### config.mk
export PLATFORM = asap7
export DESIGN_NAME = parking_counter
export DESIGN_NICKNAME = d
export VERILOG_FILES = /design/src/rtl/parking_counter.sv
export SDC_FILE = /design/constraint.sdc
export NUM_CORES = 1
export LEC_CHECK = 0
export BUFFER_PORTS_ARGS = -buffer_cell BUFx2_ASAP7_75t_R
export CAP_MARGIN = 10
export CORE_ASPECT_RATIO = 1.2
export CORE_MARGIN = 1
export CORE_UTILIZATION = 60
export CORNER = TC
export CTS_BUF_LIST = BUFx8_ASAP7_75t_R
export CTS_CLUSTER_SIZE = 30
export DETAILED_ROUTE_END_ITERATION = 10
export GPL_TIMING_DRIVEN = 0
export PLACE_DENSITY_LB_ADDON = 0.08
export RECOVER_POWER = 50
export SLEW_MARGIN = 20
export SYNTH_ARGS = -nofsm -noshare
export SYNTH_HDL_FRONTEND = slang
export SYNTH_SLANG_ARGS = --single-unit
export TNS_END_PERCENT = 30
### constraint.sdc
# times in ps, capacitances in fF
create_clock -name clk -period 500 [get_ports clk]
set_input_delay 25 -clock clk [delete_from_list [all_inputs] [get_ports clk]]
set_output_delay 25 -clock clk [all_outputs]
set_load 1 [all_outputs]
### src/rtl/parking_counter.sv
// Parking-lot occupancy counter: saturating binary count with a parallel BCD
// pair, derived free/full/empty status and sticky overflow/underflow flags.
module parking_counter #(
    parameter int CAPACITY = 25,
    parameter int CW       = 7
) (
    input  logic          clk,
    input  logic          rst,
    input  logic          incr,
    input  logic          decr,
    input  logic          clr_err,
    output logic [CW-1:0] count,
    output logic [CW-1:0] free,
    output logic [3:0]    bcd_tens,
    output logic [3:0]    bcd_ones,
    output logic          full,
    output logic          empty,
    output logic          ovf_err,
    output logic          unf_err
);

    localparam logic [CW-1:0] CAP = CW'(CAPACITY);

    typedef enum logic [1:0] {
        MODE_HOLD,
        MODE_INC,
        MODE_DEC
    } mode_e;

    mode_e         mode;

    logic [CW-1:0] count_q, count_d;
    logic [CW-1:0] free_q, free_d;
    logic [3:0]    tens_q, tens_d;
    logic [3:0]    ones_q, ones_d;
    logic          full_q, full_d;
    logic          empty_q, empty_d;
    logic          ovf_q, ovf_d;
    logic          unf_q, unf_d;
    logic          ovfSet, unfSet;

    // Simultaneous incr and decr cancel out and are treated as an idle cycle.
    always_comb begin
        mode = MODE_HOLD;
        if (incr && !decr) begin
            mode = MODE_INC;
        end else if (decr && !incr) begin
            mode = MODE_DEC;
        end
    end

    always_comb begin
        count_d = count_q;
        tens_d  = tens_q;
        ones_d  = ones_q;
        ovfSet  = 1'b0;
        unfSet  = 1'b0;
        case (mode)
            MODE_INC: begin
                if (count_q == CAP) begin
                    ovfSet = 1'b1;
                end else begin
                    count_d = count_q + 1'b1;
                    if (ones_q == 4'd9) begin
                        ones_d = 4'd0;
                        tens_d = tens_q + 4'd1;
                    end else begin
                        ones_d = ones_q + 4'd1;
                    end
                end
            end
            MODE_DEC: begin
                if (count_q == '0) begin
                    unfSet = 1'b1;
                end else begin
                    count_d = count_q - 1'b1;
                    if (ones_q == 4'd0) begin
                        ones_d = 4'd9;
                        tens_d = tens_q - 4'd1;
                    end else begin
                        ones_d = ones_q - 4'd1;
                    end
                end
            end
            default: begin
            end
        endcase

        // Status is derived from the next count so it lands on the same edge.
        free_d  = CAP - count_d;
        full_d  = (count_d == CAP);
        empty_d = (count_d == '0);

        // A freshly raised error wins over a coincident clear.
        ovf_d = ovfSet | (ovf_q & ~clr_err);
        unf_d = unfSet | (unf_q & ~clr_err);
    end

    always_ff @(posedge clk) begin
        if (!rst) begin
            count_q <= '0;
            free_q  <= CAP;
            tens_q  <= 4'd0;
            ones_q  <= 4'd0;
            full_q  <= 1'b0;
            empty_q <= 1'b1;
            ovf_q   <= 1'b0;
            unf_q   <= 1'b0;
        end else begin
            count_q <= count_d;
            free_q  <= free_d;
            tens_q  <= tens_d;
            ones_q  <= ones_d;
            full_q  <= full_d;
            empty_q <= empty_d;
            ovf_q   <= ovf_d;
            unf_q   <= unf_d;
        end
    end

    assign count    = count_q;
    assign free     = free_q;
    assign bcd_tens = tens_q;
    assign bcd_ones = ones_q;
    assign full     = full_q;
    assign empty    = empty_q;
    assign ovf_err  = ovf_q;
    assign unf_err  = unf_q;

endmodule
After elaboration in Yosys (flattened, before gate mapping). Index checks and enable logic that the tools add are counted.

Flip-flop bits (word level): 26. Output and inout port bits: 26. Logic and storage cells: 58.

Add/sub/neg operators: 7. Equality and inequality tests: 9. Mux-type cells: 19. Bitwise operators: 5. Reduce and logical (&&, ||, !) cells: 10.

Operator list (number): $mux 4 (8); $pmux 4 s2 (2); $eq 7x5->1 const B (2); $logic_not 7->1 (2); $mux 7 (2); $pmux 7 s2 (1); $add 4x1->4 const B (2); $ne 2x2->1 const B (4); $sub 4x1->4 const B (2); $add 7x1->7 const B (1); $sub 5x7->7 const A (1); $sub 7x1->7 const B (1); $reduce_and 5->1 (1); $eq 4x4->1 const B (1); $logic_not 4->1 (1); $mux 1 (4); $mux 2 (2); $reduce_and 3->1 (1); $and 1x1->1 (2); $eq 2x1->1 const B (1); $eq 2x2->1 const B (1); $logic_and 1x1->1 (2); $logic_not 1->1 (2); $or 1x1->1 (2); other kinds (2) (2).

Depth between registers and ports, before layout. Gate-level depths: netlist of run 1.

Depth after elaboration: 7. Mapped depth: 9. Depth with buffers taken out: 9.

Least setup slack after synthesis of run 1. Ideal clock, no wire load.

Path type: reg2reg. Start: register count_q[2] (netlist: count[2]). End: register full_q (netlist: full). Library setup time: 20.3 ps. Arrival time: 269.4 ps. Required time: 479.7 ps. Setup slack: 210.3 ps. Stages on the path, launching flop included: 8. Path buffers: 1. Path through: DFFHQNx1 BUFx3 NOR3x1 AND4x1 AO221x1 AND2x2 AND4x1 AND3x1.

Longest elaborated chain between the ends: 4. Elaborated cells between the ends (all ways): 8. Those cells by class: add/sub: 2; eq/ne: 2; mux: 3; reduce/logical: 1.

RTL lines: start: declaration (RTL line 32) `logic [CW-1:0] count_q, count_d;`; start signal: assignment (RTL line 110) `count_q <= count_d;`; $sub 7x1->7 (tied with other cells) (RTL line 76) `count_d = count_q - 1'b1;`; $mux 7, on equally long branches (RTL line 73, 60); $pmux 7 s2 * (RTL line 58) `case (mode)`; $eq 7x5->1 * (RTL line 91) `full_d = (count_d == CAP);`; end signal: assignment (RTL line 114) `full_q <= full_d;`; end: declaration (RTL line 36) `logic full_q, full_d;`.

Every way passes the cells marked *; elsewhere a longest branch is shown, timed or not. A chain may end at the register's enable or synchronous reset.

Worst setup path after layout of run 1.
Start: register count_q[0] (netlist: count[0]). End: register free_q[6] (netlist: free[6]).

Longest elaborated chain between the ends: 4. Elaborated cells between the ends (all ways): 8. Those cells by class: add/sub: 3; eq/ne: 1; mux: 3; reduce/logical: 1.

RTL lines: $sub 7x1->7 (tied with other cells) (RTL line 76); $mux 7, on equally long branches (RTL line 73, 60); $pmux 7 s2 * (RTL line 58); $sub 5x7->7 * (RTL line 90) `free_d = CAP - count_d;`; end signal: assignment (RTL line 111) `free_q <= free_d;`; end: declaration (RTL line 33) `logic [CW-1:0] free_q, free_d;`.

Marked as above.

==> results of run 1 <==
logic make-up (layout without fill, tap and decap cells):
family / after synthesis / after routing / synth area share, %
AND/OR/NAND/NOR: 83 / 83 / 31.2
AO/OA/AOI/OAI: 48 / 48 / 23.0
buffers and inverters: 48 / 82 / 11.0
flip-flops: 25 / 25 / 28.9
XOR/XNOR: 8 / 8 / 5.09
adder cells (fa/ha/maj): 1 / 1 / 0.809
power by group through the flow:
stage          sequential, W   clock, W  combinational [W]
6_report           0.0000685  0.0000439          0.0000572
5_1_grt            0.0000686  0.0000457          0.0000598
4_1_cts            0.0000687  0.0000440          0.0000580
3_5_place_dp       0.0000710          0          0.0000577
3_3_place_gp       0.0000709          0          0.0000573
2_1_floorplan      0.0000708          0          0.0000470
placed cells by master, fill, tap and decap left out, types with 2 or more instances in the layout:
cell type	Yosys	routed
BUFx2	11	46
INVx1	30	31
DFFHQNx1	25	25
AND2x2	21	21
AND3x1	16	16
AND4x1	12	13
NAND2x1	10	10
AO21x1	10	10
XNOR2x2	8	8
NOR2x1	7	7
OA211x2	7	7
OA21x2	6	6
OAI21x1	6	6
AOI21x1	5	5
OR3x1	5	5
AOI211x1	4	4
AND5x1	3	3
OR4x1	3	3
BUFx8	0	3
NAND3x1	2	2
AOI221x1	2	2
AO221x1	2	2
AO32x1	2	2
cell type report:
cell class	count	area, µm²	area share, %
Multi-Input combinational cell	140	15.1	51.6
Timing Repair Buffer	30	2.19	7.45
Tap cell	52	1.52	5.17
Clock inverter	1	0.117	0.397
Clock buffer	3	0.525	1.79
Sequential cell	25	7.29	24.8
Inverter	32	1.41	4.82
Buffer	16	1.17	3.97
per-layer routing:
layer / share of wire [%] / wire length [µm] / GRT usage (%) / up-vias
M4: 7.1 / 34 / 1.73 / 24
M7: 0 / 0 / 0 / -
M2: 34 / 163 / 16.7 / 1050
M6: 0 / 0 / 0 / 0
M5: 4.8 / 23 / 3.00 / 0
M1: - / - / - / 801
M3: 54 / 260 / 19.9 / 103
metrics by stage:
step | utilization, % | total power (W) | instance area (µm²) | hold slack, ps | worst slack (ps)
after floorplan | - | 0.000118 | 25.2 | 33.0 | 210
after global placement | 70.0 | 0.000128 | 28.9 | 55.7 | 187
after detailed placement | 70.0 | 0.000129 | 28.9 | 55.5 | 187
after CTS | 71.6 | 0.000171 | 29.6 | 2.90 | 190
after global routing | 71.0 | 0.000174 | 29.3 | 3.58 | 166
final | 71.0 | 0.000170 | 29.3 | 1.78 | 175
worst paths after layout:
| kind | startpoint | to |
|---|---|---|
| min reg2reg | ovf_err | ovf_err |
| max | count[0] | free[6] |
| min | clr_err | ovf_err |
| max reg2reg | count[0] | free[6] |
cells in the mapped netlist (all sizes together) (3+ instances only):
master / count
AND2: 21
NOR2: 7
AND4: 13
BUF: 16
AND5: 3
AOI211: 4
OAI21: 6
AO21: 10
AOI21: 5
INV: 32
AND3: 17
DFFHQN: 25
NAND2: 10
OA211: 7
AO221: 3
XNOR2: 8
OA21: 6
OR3: 5
OR4: 3
registers in the layout, indices dropped and copies added, names as in the netlist:
name / flops
bcd_tens: 4
unf_err: 1
count: 7
empty: 1
free: 6
bcd_ones: 4
ovf_err: 1
full: 1
worst max-delay path, cell delays in order, from the launching register on:
cell	delay [ps]
DFFHQNx1	51
BUFx2	35
AND4x1	54
AOI211x1	47
AO221x1	55
OA211x2	40
OR4x1	37
==> results.json, run 1 <==
{
  "drt_wl_total_um": 481,
  "cts_tree": "done",
  "layout.nets": 254,
  "drt_iter0_markers": 31,
  "cts.sinks": 25,
  "max_slew.worst_pin.slew_ps": 84.8,
  "io_pins": 31,
  "grt_pass1_vias": 1873,
  "fin_crit_sh_pct": 64.9,
  "power_leakage_nw": 27.5,
  "ant_nets": 0,
  "rsz0062_at_grt": "no",
  "switching_power_w": 0.0000545,
  "required_ps": 545,
  "viasPerCell": 6.62,
  "setup_viol": 0,
  "diodes": 0,
  "cap_violations": 0,
  "die_area_um2": 72.1,
  "gp_congestion": 0.560,
  "cts_root_buf": "BUFx8",
  "ff2ff_setup_slack_ps": 175,
  "yosys_warnings": 1,
  "cts-htree-levels": 1,
  "yosys.area.top_type": "DFFHQNx1",
  "clk_pin_slew_ps": 20,
  "clock_latency_ps": 47,
  "syn_to_final_growth_pct": 16.4,
  "core_area_um2": 41.3,
  "arrival_ps": 369,
  "ys_types": 34,
  "dieHeight_um": 9.10,
  "grt_remaining_overflow": 0,
  "internal-power_w": 0.000115,
  "cts_setup_buffers": 0,
  "slew_headroom_pct": 73.5,
  "hold_buffers": 0,
  "grt_usage_pct": 8.63,
  "synth_area_um2": 25.2,
  "irDropWorstVdd_v": 0.00366,
  "critical_path_class": "register to register",
  "tns_ps": 0,
  "synthArstFlopShare_pct": 0,
  "synth_nets": 219,
  "io_buffer_count": 30,
  "seq_area_frac_synth_pct": 28.9,
  "synth_top_area_share_pct": 28.9,
  "fmax_mhz": 3080,
  "fillers": 252,
  "die_w_um": 7.92,
  "cts_max_path_buffers": 2,
  "power.density_nw_per_um2": 5780,
  "cp-end-kind": "register",
  "power_frac_seq_pct": 40.4,
  "fin_cells": 299,
  "crit_path_max_fanout": 10,
  "combinationalPowerShare_pct": 33.7,
  "whs_path_depth": 3,
  "synthFlopType": "DFFHQNx1",
  "placed_cells": 295,
  "post-route-drc-count": 0,
  "avgSynthCellArea_um2": 0.118,
  "start_kind": "register",
  "dr.pass1.iters": 4,
  "routedWlPerCell_um": 1.61,
  "ctsResizeCount": 0,
  "period_minus_slack_ps": 325,
  "hold_violations": 0,
  "hpwl_um": 368,
  "status": "complete, no violations",
  "cts_buffers": 3,
  "initial_core_util_pct": 61.0,
  "rows": 26,
  "synthCells": 213,
  "grt_max_degree": 17,
  "reg2regPathDepth": 6,
  "drive_gt1_share_pct": 38.9,
  "fin_worst_skew_ps": 2.70,
  "final-max-slew-violation-count": 0,
  "synth_area_leaders": "DFFHQNx1 29%, AND2x2 7.3%, AND3x1 5.5%",
  "ys_seq_elements": 25,
  "p_sw_share_pct": 32.1,
  "worst_hold_path_type": "input pin to register",
  "grt_pass1_wl_um": 787,
  "pwr-share-clk_pct": 25.9,
  "vias": 1978
}
(Power assumes the default switching activity.)
==> inputs of run 2 (changes only) <==
--- a/config.mk
+++ b/config.mk
@@ -9,7 +9,7 @@
 export CAP_MARGIN = 10
 export CORE_ASPECT_RATIO = 1.2
 export CORE_MARGIN = 1
-export CORE_UTILIZATION = 60
+export CORE_UTILIZATION = 59
 export CORNER = TC
 export CTS_BUF_LIST = BUFx8_ASAP7_75t_R
 export CTS_CLUSTER_SIZE = 30
==> constraint.sdc (replaced) <==
# times in ps, capacitances in fF
create_clock -name clk -period 320 [get_ports clk]
set_input_delay 16 -clock clk [delete_from_list [all_inputs] [get_ports clk]]
set_output_delay 16 -clock clk [all_outputs]
set_load 1 [all_outputs]
==> results.json, run 2 (same netlist as run 1, synthesis figures left out) <==
{
  "cap_violations": 0,
  "irDropWorstVdd_v": 0.00252,
  "critical_path_depth": 6,
  "initial_core_util_pct": 60.5,
  "max_slew.worst_pin.slew_ps": 81.6,
  "grt_pass1_vias": 1877,
  "post-route-drc-count": 0,
  "slew_headroom_pct": 74.5,
  "die_area_um2": 73.0,
  "drt_wl_total_um": 479,
  "drive_gt1_share_pct": 40.2,
  "required_ps": 364,
  "period_minus_slack_ps": 313,
  "routedWlPerCell_um": 1.59,
  "power.density_nw_per_um2": 8980,
  "path_delay_family": "compound AO/OA/AOI/OAI gates",
  "cts_root_buf": "BUFx8",
  "dieHeight_um": 9.16,
  "use_m4_pct": 2.33,
  "cts.sinks": 25,
  "layout.nets": 256,
  "clock_latency_ps": 48,
  "rsz0062_at_grt": "no",
  "worst_hold_path_type": "input pin to register",
  "m2_usage_pct": 18.0,
  "dr.pass1.iters": 3,
  "final-max-slew-violation-count": 0,
  "cts_setup_buffers": 0,
  "post_dp_cell_area_um2": 28.9,
  "hold_violations": 0,
  "crit_path_max_fanout": 10,
  "drt_iter0_markers": 37,
  "grt.m3_usage_pct": 18.0,
  "grt_pass1_wl_um": 804,
  "cts_max_path_buffers": 2,
  "reg2regPathDepth": 6,
  "fillers": 254,
  "die_w_um": 7.97,
  "busiest_layer": "M2",
  "io_pins": 31,
  "diodes": 0,
  "gp_congestion": 0.514,
  "io_buffer_count": 30,
  "start_kind": "register",
  "critical_path_class": "register to register",
  "cp-end-kind": "register",
  "grt_remaining_overflow": 0,
  "whs_path_depth": 4,
  "crit_slowest_cell": "DFFHQNx1",
  "vias": 2003,
  "clk_pin_slew_ps": 21,
  "drt-m2-wl_um": 172,
  "fin_worst_skew_ps": 2.85,
  "cts_tree": "done",
  "ant_nets": 0,
  "multi_input_area_um2": 15.1,
  "tns_ps": 0,
  "wl_m4_um": 36,
  "arrival_ps": 357,
  "viasPerCell": 6.65,
  "largest_register_ffs": 7,
  "final_common_cell": "BUFx2",
  "wl_m3_um": 254,
  "cts_buffers": 3,
  "setup_viol": 0,
  "grt_usage_pct": 8.46,
  "hpwl_um": 368,
  "grt_max_degree": 17,
  "syn_to_final_growth_pct": 17.5,
  "fin_crit_sh_pct": 97.8,
  "fmax_mhz": 3200,
  "final_cell_area_um2": 29.6,
  "power_leakage_nw": 28.1,
  "crit_buf_inv": 1,
  "seq_area_um2": 7.29,
  "status": "complete, no violations",
  "cpPeakStageDelay_ps": 60,
  "layout_common_cells": "44 x BUFx2, 30 x INVx1, 25 x DFFHQNx1",
  "core_area_um2": 41.7,
  "rows": 26,
  "cts-htree-levels": 1,
  "cp_cell_sequence": "BUFx3, AND3x1, AOI211x1, AO221x1, OA211x2, OR4x1"
}
[run 2: power breakdown]
| group | internal, W | switching (W) | leakage, nW | total [W] |
|---|---|---|---|---|
| clock | 0.0000345 | 0.0000338 | 0.870 | 0.0000683 |
| sequential | 0.000104 | 0.00000322 | 5.53 | 0.000107 |
| combinational | 0.0000429 | 0.0000478 | 21.7 | 0.0000907 |
| total | 0.000181 | 0.0000848 | 28.1 | 0.000266 |
[run 2: final cells by class]
| cell class | instances | share of cell area [%] |
|---|---|---|
| Inverter | 32 | 4.82 |
| Timing Repair Buffer | 32 | 7.87 |
| Sequential cell | 25 | 24.6 |
| Clock buffer | 3 | 1.77 |
| Tap cell | 52 | 5.12 |
| Multi-Input combinational cell | 140 | 51.1 |
| Buffer | 16 | 4.33 |
| Clock inverter | 1 | 0.394 |
[run 2: path summary, 6_finish.rpt]
| path | start | endpoint | slack (ps) |
|---|---|---|---|
| worst min register to register | ovf_err | ovf_err | 68 |
| worst max register to register | count[2] | free[6] | 7 |
| worst max-delay path | count[2] | free[6] | 7 |
| worst min-delay path | clr_err | ovf_err | 8 |
[run 2: timing repair]
item | 4_1_cts | 5_1_grt
hold endpoints to repair | 2 | 0
resized for setup | 0 | 0
hold buffers | 2 | 0
[run 2: tightest hold or removal path: stages]
cell    delay [ps]
BUFx2           13
BUFx2           17
OA22x2          17
NOR2x1           8
[run 2: metal layers]
| metal | vias up | part of all wire (%) |
|---|---|---|
| M1 | 805 | - |
| M2 | 1063 | 36 |
| M3 | 116 | 53 |
| M4 | 19 | 7.5 |
| M5 | 0 | 3.1 |
| M6 | 0 | 0 |
| M7 | - | 0 |
[run 2: through the flow]
stage | hold slack (ps) | setup WS (ps) | total power (W) | std cells | util (%)
finish | 7.97 | 7.05 | 0.000266 | 301 | 71.1
global placement | 46.5 | 13.5 | 0.000201 | 295 | 69.4
global route | 10.2 | 1.95 | 0.000274 | 301 | 71.1
floorplan | 24.0 | 30.3 | 0.000184 | 213 | -
CTS | 9.25 | 11.7 | 0.000268 | 301 | 71.3
detailed placement | 46.7 | 13.8 | 0.000201 | 295 | 69.4
==> inputs of run 3 (changes only) <==
--- a/config.mk
+++ b/config.mk
@@ -5,6 +5,7 @@
 export SDC_FILE = /design/constraint.sdc
 export NUM_CORES = 1
 export LEC_CHECK = 0
+export ABC_AREA = 1
 export BUFFER_PORTS_ARGS = -buffer_cell BUFx2_ASAP7_75t_R
 export CAP_MARGIN = 10
 export CORE_ASPECT_RATIO = 1.2
@@ -15,7 +16,7 @@
 export CTS_CLUSTER_SIZE = 30
 export DETAILED_ROUTE_END_ITERATION = 10
 export GPL_TIMING_DRIVEN = 0
-export PLACE_DENSITY_LB_ADDON = 0.08
+export PLACE_DENSITY = 0.83
 export RECOVER_POWER = 50
 export SLEW_MARGIN = 20
 export SYNTH_ARGS = -nofsm -noshare
==> constraint.sdc (replaced) <==
# times in ps, capacitances in fF
create_clock -name clk -period 320 [get_ports clk]
set_input_delay 16 -clock clk [delete_from_list [all_inputs] [get_ports clk]]
set_output_delay 16 -clock clk [all_outputs]
set_load 2 [all_outputs]
==> results.json, run 3 <==
{
  "drt-m2-wl_um": 172,
  "drt_iter0_markers": 7,
  "start_kind": "register",
  "ys_types": 30,
  "grt_max_degree": 17,
  "power_leakage_nw": 28.6,
  "irDropWorstVdd_v": 0.00247,
  "synth_area_leaders": "DFFHQNx1 26%, NOR2x1 8.9%, NAND2x1 6.7%",
  "cts.sinks": 25,
  "worst_hold_path_type": "input pin to register",
  "wl_m3_um": 226,
  "hpwl_um": 355,
  "initial_core_util_pct": 60.8,
  "status": "complete, no violations",
  "cts_setup_buffers": 0,
  "placed_cells": 312,
  "layout_common_cells": "33 x BUFx2, 32 x INVx1, 28 x NOR2x1",
  "io_buffer_count": 28,
  "diodes": 0,
  "final_common_cell": "BUFx2",
  "dr.pass1.iters": 2,
  "slew_headroom_pct": 75.7,
  "seq_area_um2": 7.29,
  "post_dp_cell_area_um2": 31.2,
  "ys_seq_elements": 25,
  "die_area_um2": 78.1,
  "seq_area_frac_synth_pct": 26.5,
  "cpPeakStageDelay_ps": 54,
  "holdWs_ps": 5.59,
  "syn_to_final_growth_pct": 15.7,
  "rows": 27,
  "synthCells": 230,
  "yosys.area_share.simple_pct": 36.5,
  "final_cell_area_um2": 31.9,
  "crit_buf_inv": 3,
  "setup_ws_ps": 14.1,
  "cp_cell_sequence": "BUFx6f, NAND2x2, NOR2x2, AOI21x1, INVx2, OAI21x1, INVx2, AO21x1, AOI21x1",
  "yosys.area.top_type": "DFFHQNx1",
  "ff2ff_setup_slack_ps": 14,
  "core_area_um2": 45.3,
  "required_ps": 354,
  "synth_nets": 236,
  "fin_worst_skew_ps": 2.85,
  "ant_nets": 0,
  "synth_xor_area_share_pct": 4.71,
  "fin_cells": 317,
  "critical_path_class": "register to register",
  "synth_top_area_share_pct": 26.5,
  "vias": 1866,
  "dieHeight_um": 9.48,
  "cts-htree-levels": 1,
  "period_minus_slack_ps": 306,
  "path_delay_family": "compound AO/OA/AOI/OAI gates",
  "power.density_nw_per_um2": 10100,
  "drive_gt1_share_pct": 38.4,
  "clock_latency_ps": 47,
  "synthFlopType": "DFFHQNx1",
  "crit_slowest_cell": "DFFHQNx1",
  "grt_pass1_vias": 1851,
  "yosys_warnings": 1,
  "cts_max_path_buffers": 2,
  "io_pins": 31,
  "drt_wl_total_um": 442,
  "synth_common_cells": "31 x INVx1, 28 x NOR2x1, 25 x DFFHQNx1, 21 x NAND2x1",
  "synthAdderAreaFrac_pct": 0.741,
  "place_ws_ps": 12.2,
  "multi_input_area_um2": 17.4,
  "clk_pin_slew_ps": 19,
  "synth_most_common_cell": "INVx1",
  "routedWlPerCell_um": 1.39,
  "synth_comb_area_leader": "simple AND/OR/NAND/NOR gates",
  "avgSynthCellArea_um2": 0.120,
  "grt_usage_pct": 7.39,
  "crit_path_max_fanout": 9,
  "synthArstFlopShare_pct": 0,
  "die_w_um": 8.24,
  "fin_crit_sh_pct": 95.6,
  "fillers": 256,
  "cts_tree": "done",
  "gp_congestion": 0.520,
  "arrival_ps": 340,
  "hold_violations": 0,
  "cp-end-kind": "register",
  "viasPerCell": 5.89,
  "fmax_mhz": 3270,
  "grt_remaining_overflow": 0,
  "rsz0062_at_grt": "no",
  "tns_ps": 0,
  "synth_area_um2": 27.5,
  "post-route-drc-count": 0,
  "cts_buffers": 3,
  "wl_m4_um": 30,
  "final-max-slew-violation-count": 0,
  "max_slew.worst_pin.slew_ps": 77.9,
  "synth_compound_area_share_pct": 21.0,
  "layout.nets": 270,
  "cts_root_buf": "BUFx8",
  "grt_pass1_wl_um": 756,
  "largest_register_ffs": 7,
  "cap_violations": 0,
  "setup_viol": 0
}
-- run 3: worst reg2reg max path, delay by kind of cell (launching register included) --
| kind | cells | stage delay (ps) |
|---|---|---|
| AO/OA/AOI/OAI | 4 | 119 |
| buffers and inverters | 3 | 77 |
| flip-flops | 1 | 54 |
| AND/OR/NAND/NOR | 2 | 45 |
-- run 3: stage by stage --
stage / utilization (%) / total power [W]
finish: 70.4 / 0.000321
global route: 70.4 / 0.000330
CTS: 70.4 / 0.000323
detailed placement: 68.8 / 0.000258
global placement: 68.8 / 0.000256
floorplan: - / 0.000236
-- run 3: cells by family (layout without fill, tap and decap cells) --
group | after synthesis | after routing
buffers and inverters | 50 | 83
flip-flops | 25 | 25
adder cells (fa/ha/maj) | 1 | 1
AO/OA/AOI/OAI | 52 | 52
XOR/XNOR | 8 | 8
AND/OR/NAND/NOR | 94 | 94
-- run 3: report_power, final --
part	total (W)	switching (W)	internal [W]	leakage (nW)
sequential	0.000115	0.00000578	0.000109	5.55
clock	0.0000669	0.0000324	0.0000345	0.870
combinational	0.000139	0.0000811	0.0000575	22.2
total	0.000321	0.000119	0.000201	28.6
-- run 3: final cells by class --
cell class                 instances  share of cell area, %
multi-input combinational        155                   54.5
clock inverter                     1                  0.366
inverter                          40                   5.86
sequential                        25                   22.9
timing repair buffer              29                   6.64
clock buffer                       3                   1.65
tap                               54                   4.94
buffer                            10                   3.20
-- run 3: worst paths after layout --
check | from | end | cells past startpoint
setup / recovery | count[2] | bcd_tens[1] | 9
hold / removal | rst | count[0] | 2
setup reg to reg | count[2] | bcd_tens[1] | 9
hold reg to reg | bcd_tens[2] | bcd_tens[2] | 1
-- run 3: repair_timing --
action / in CTS / in global routing
resized for setup: 0 / 0
hold buffers: 1 / 0
hold endpoints to repair: 2 / 0
-- run 3: metal layers --
| layer | global-route usage [%] | share of wire [%] |
|---|---|---|
| M7 | 0 | 0 |
| M6 | 0 | 0 |
| M5 | 2.24 | 2.7 |
| M4 | 1.81 | 6.8 |
| M3 | 15.8 | 51 |
| M2 | 15.8 | 39 |
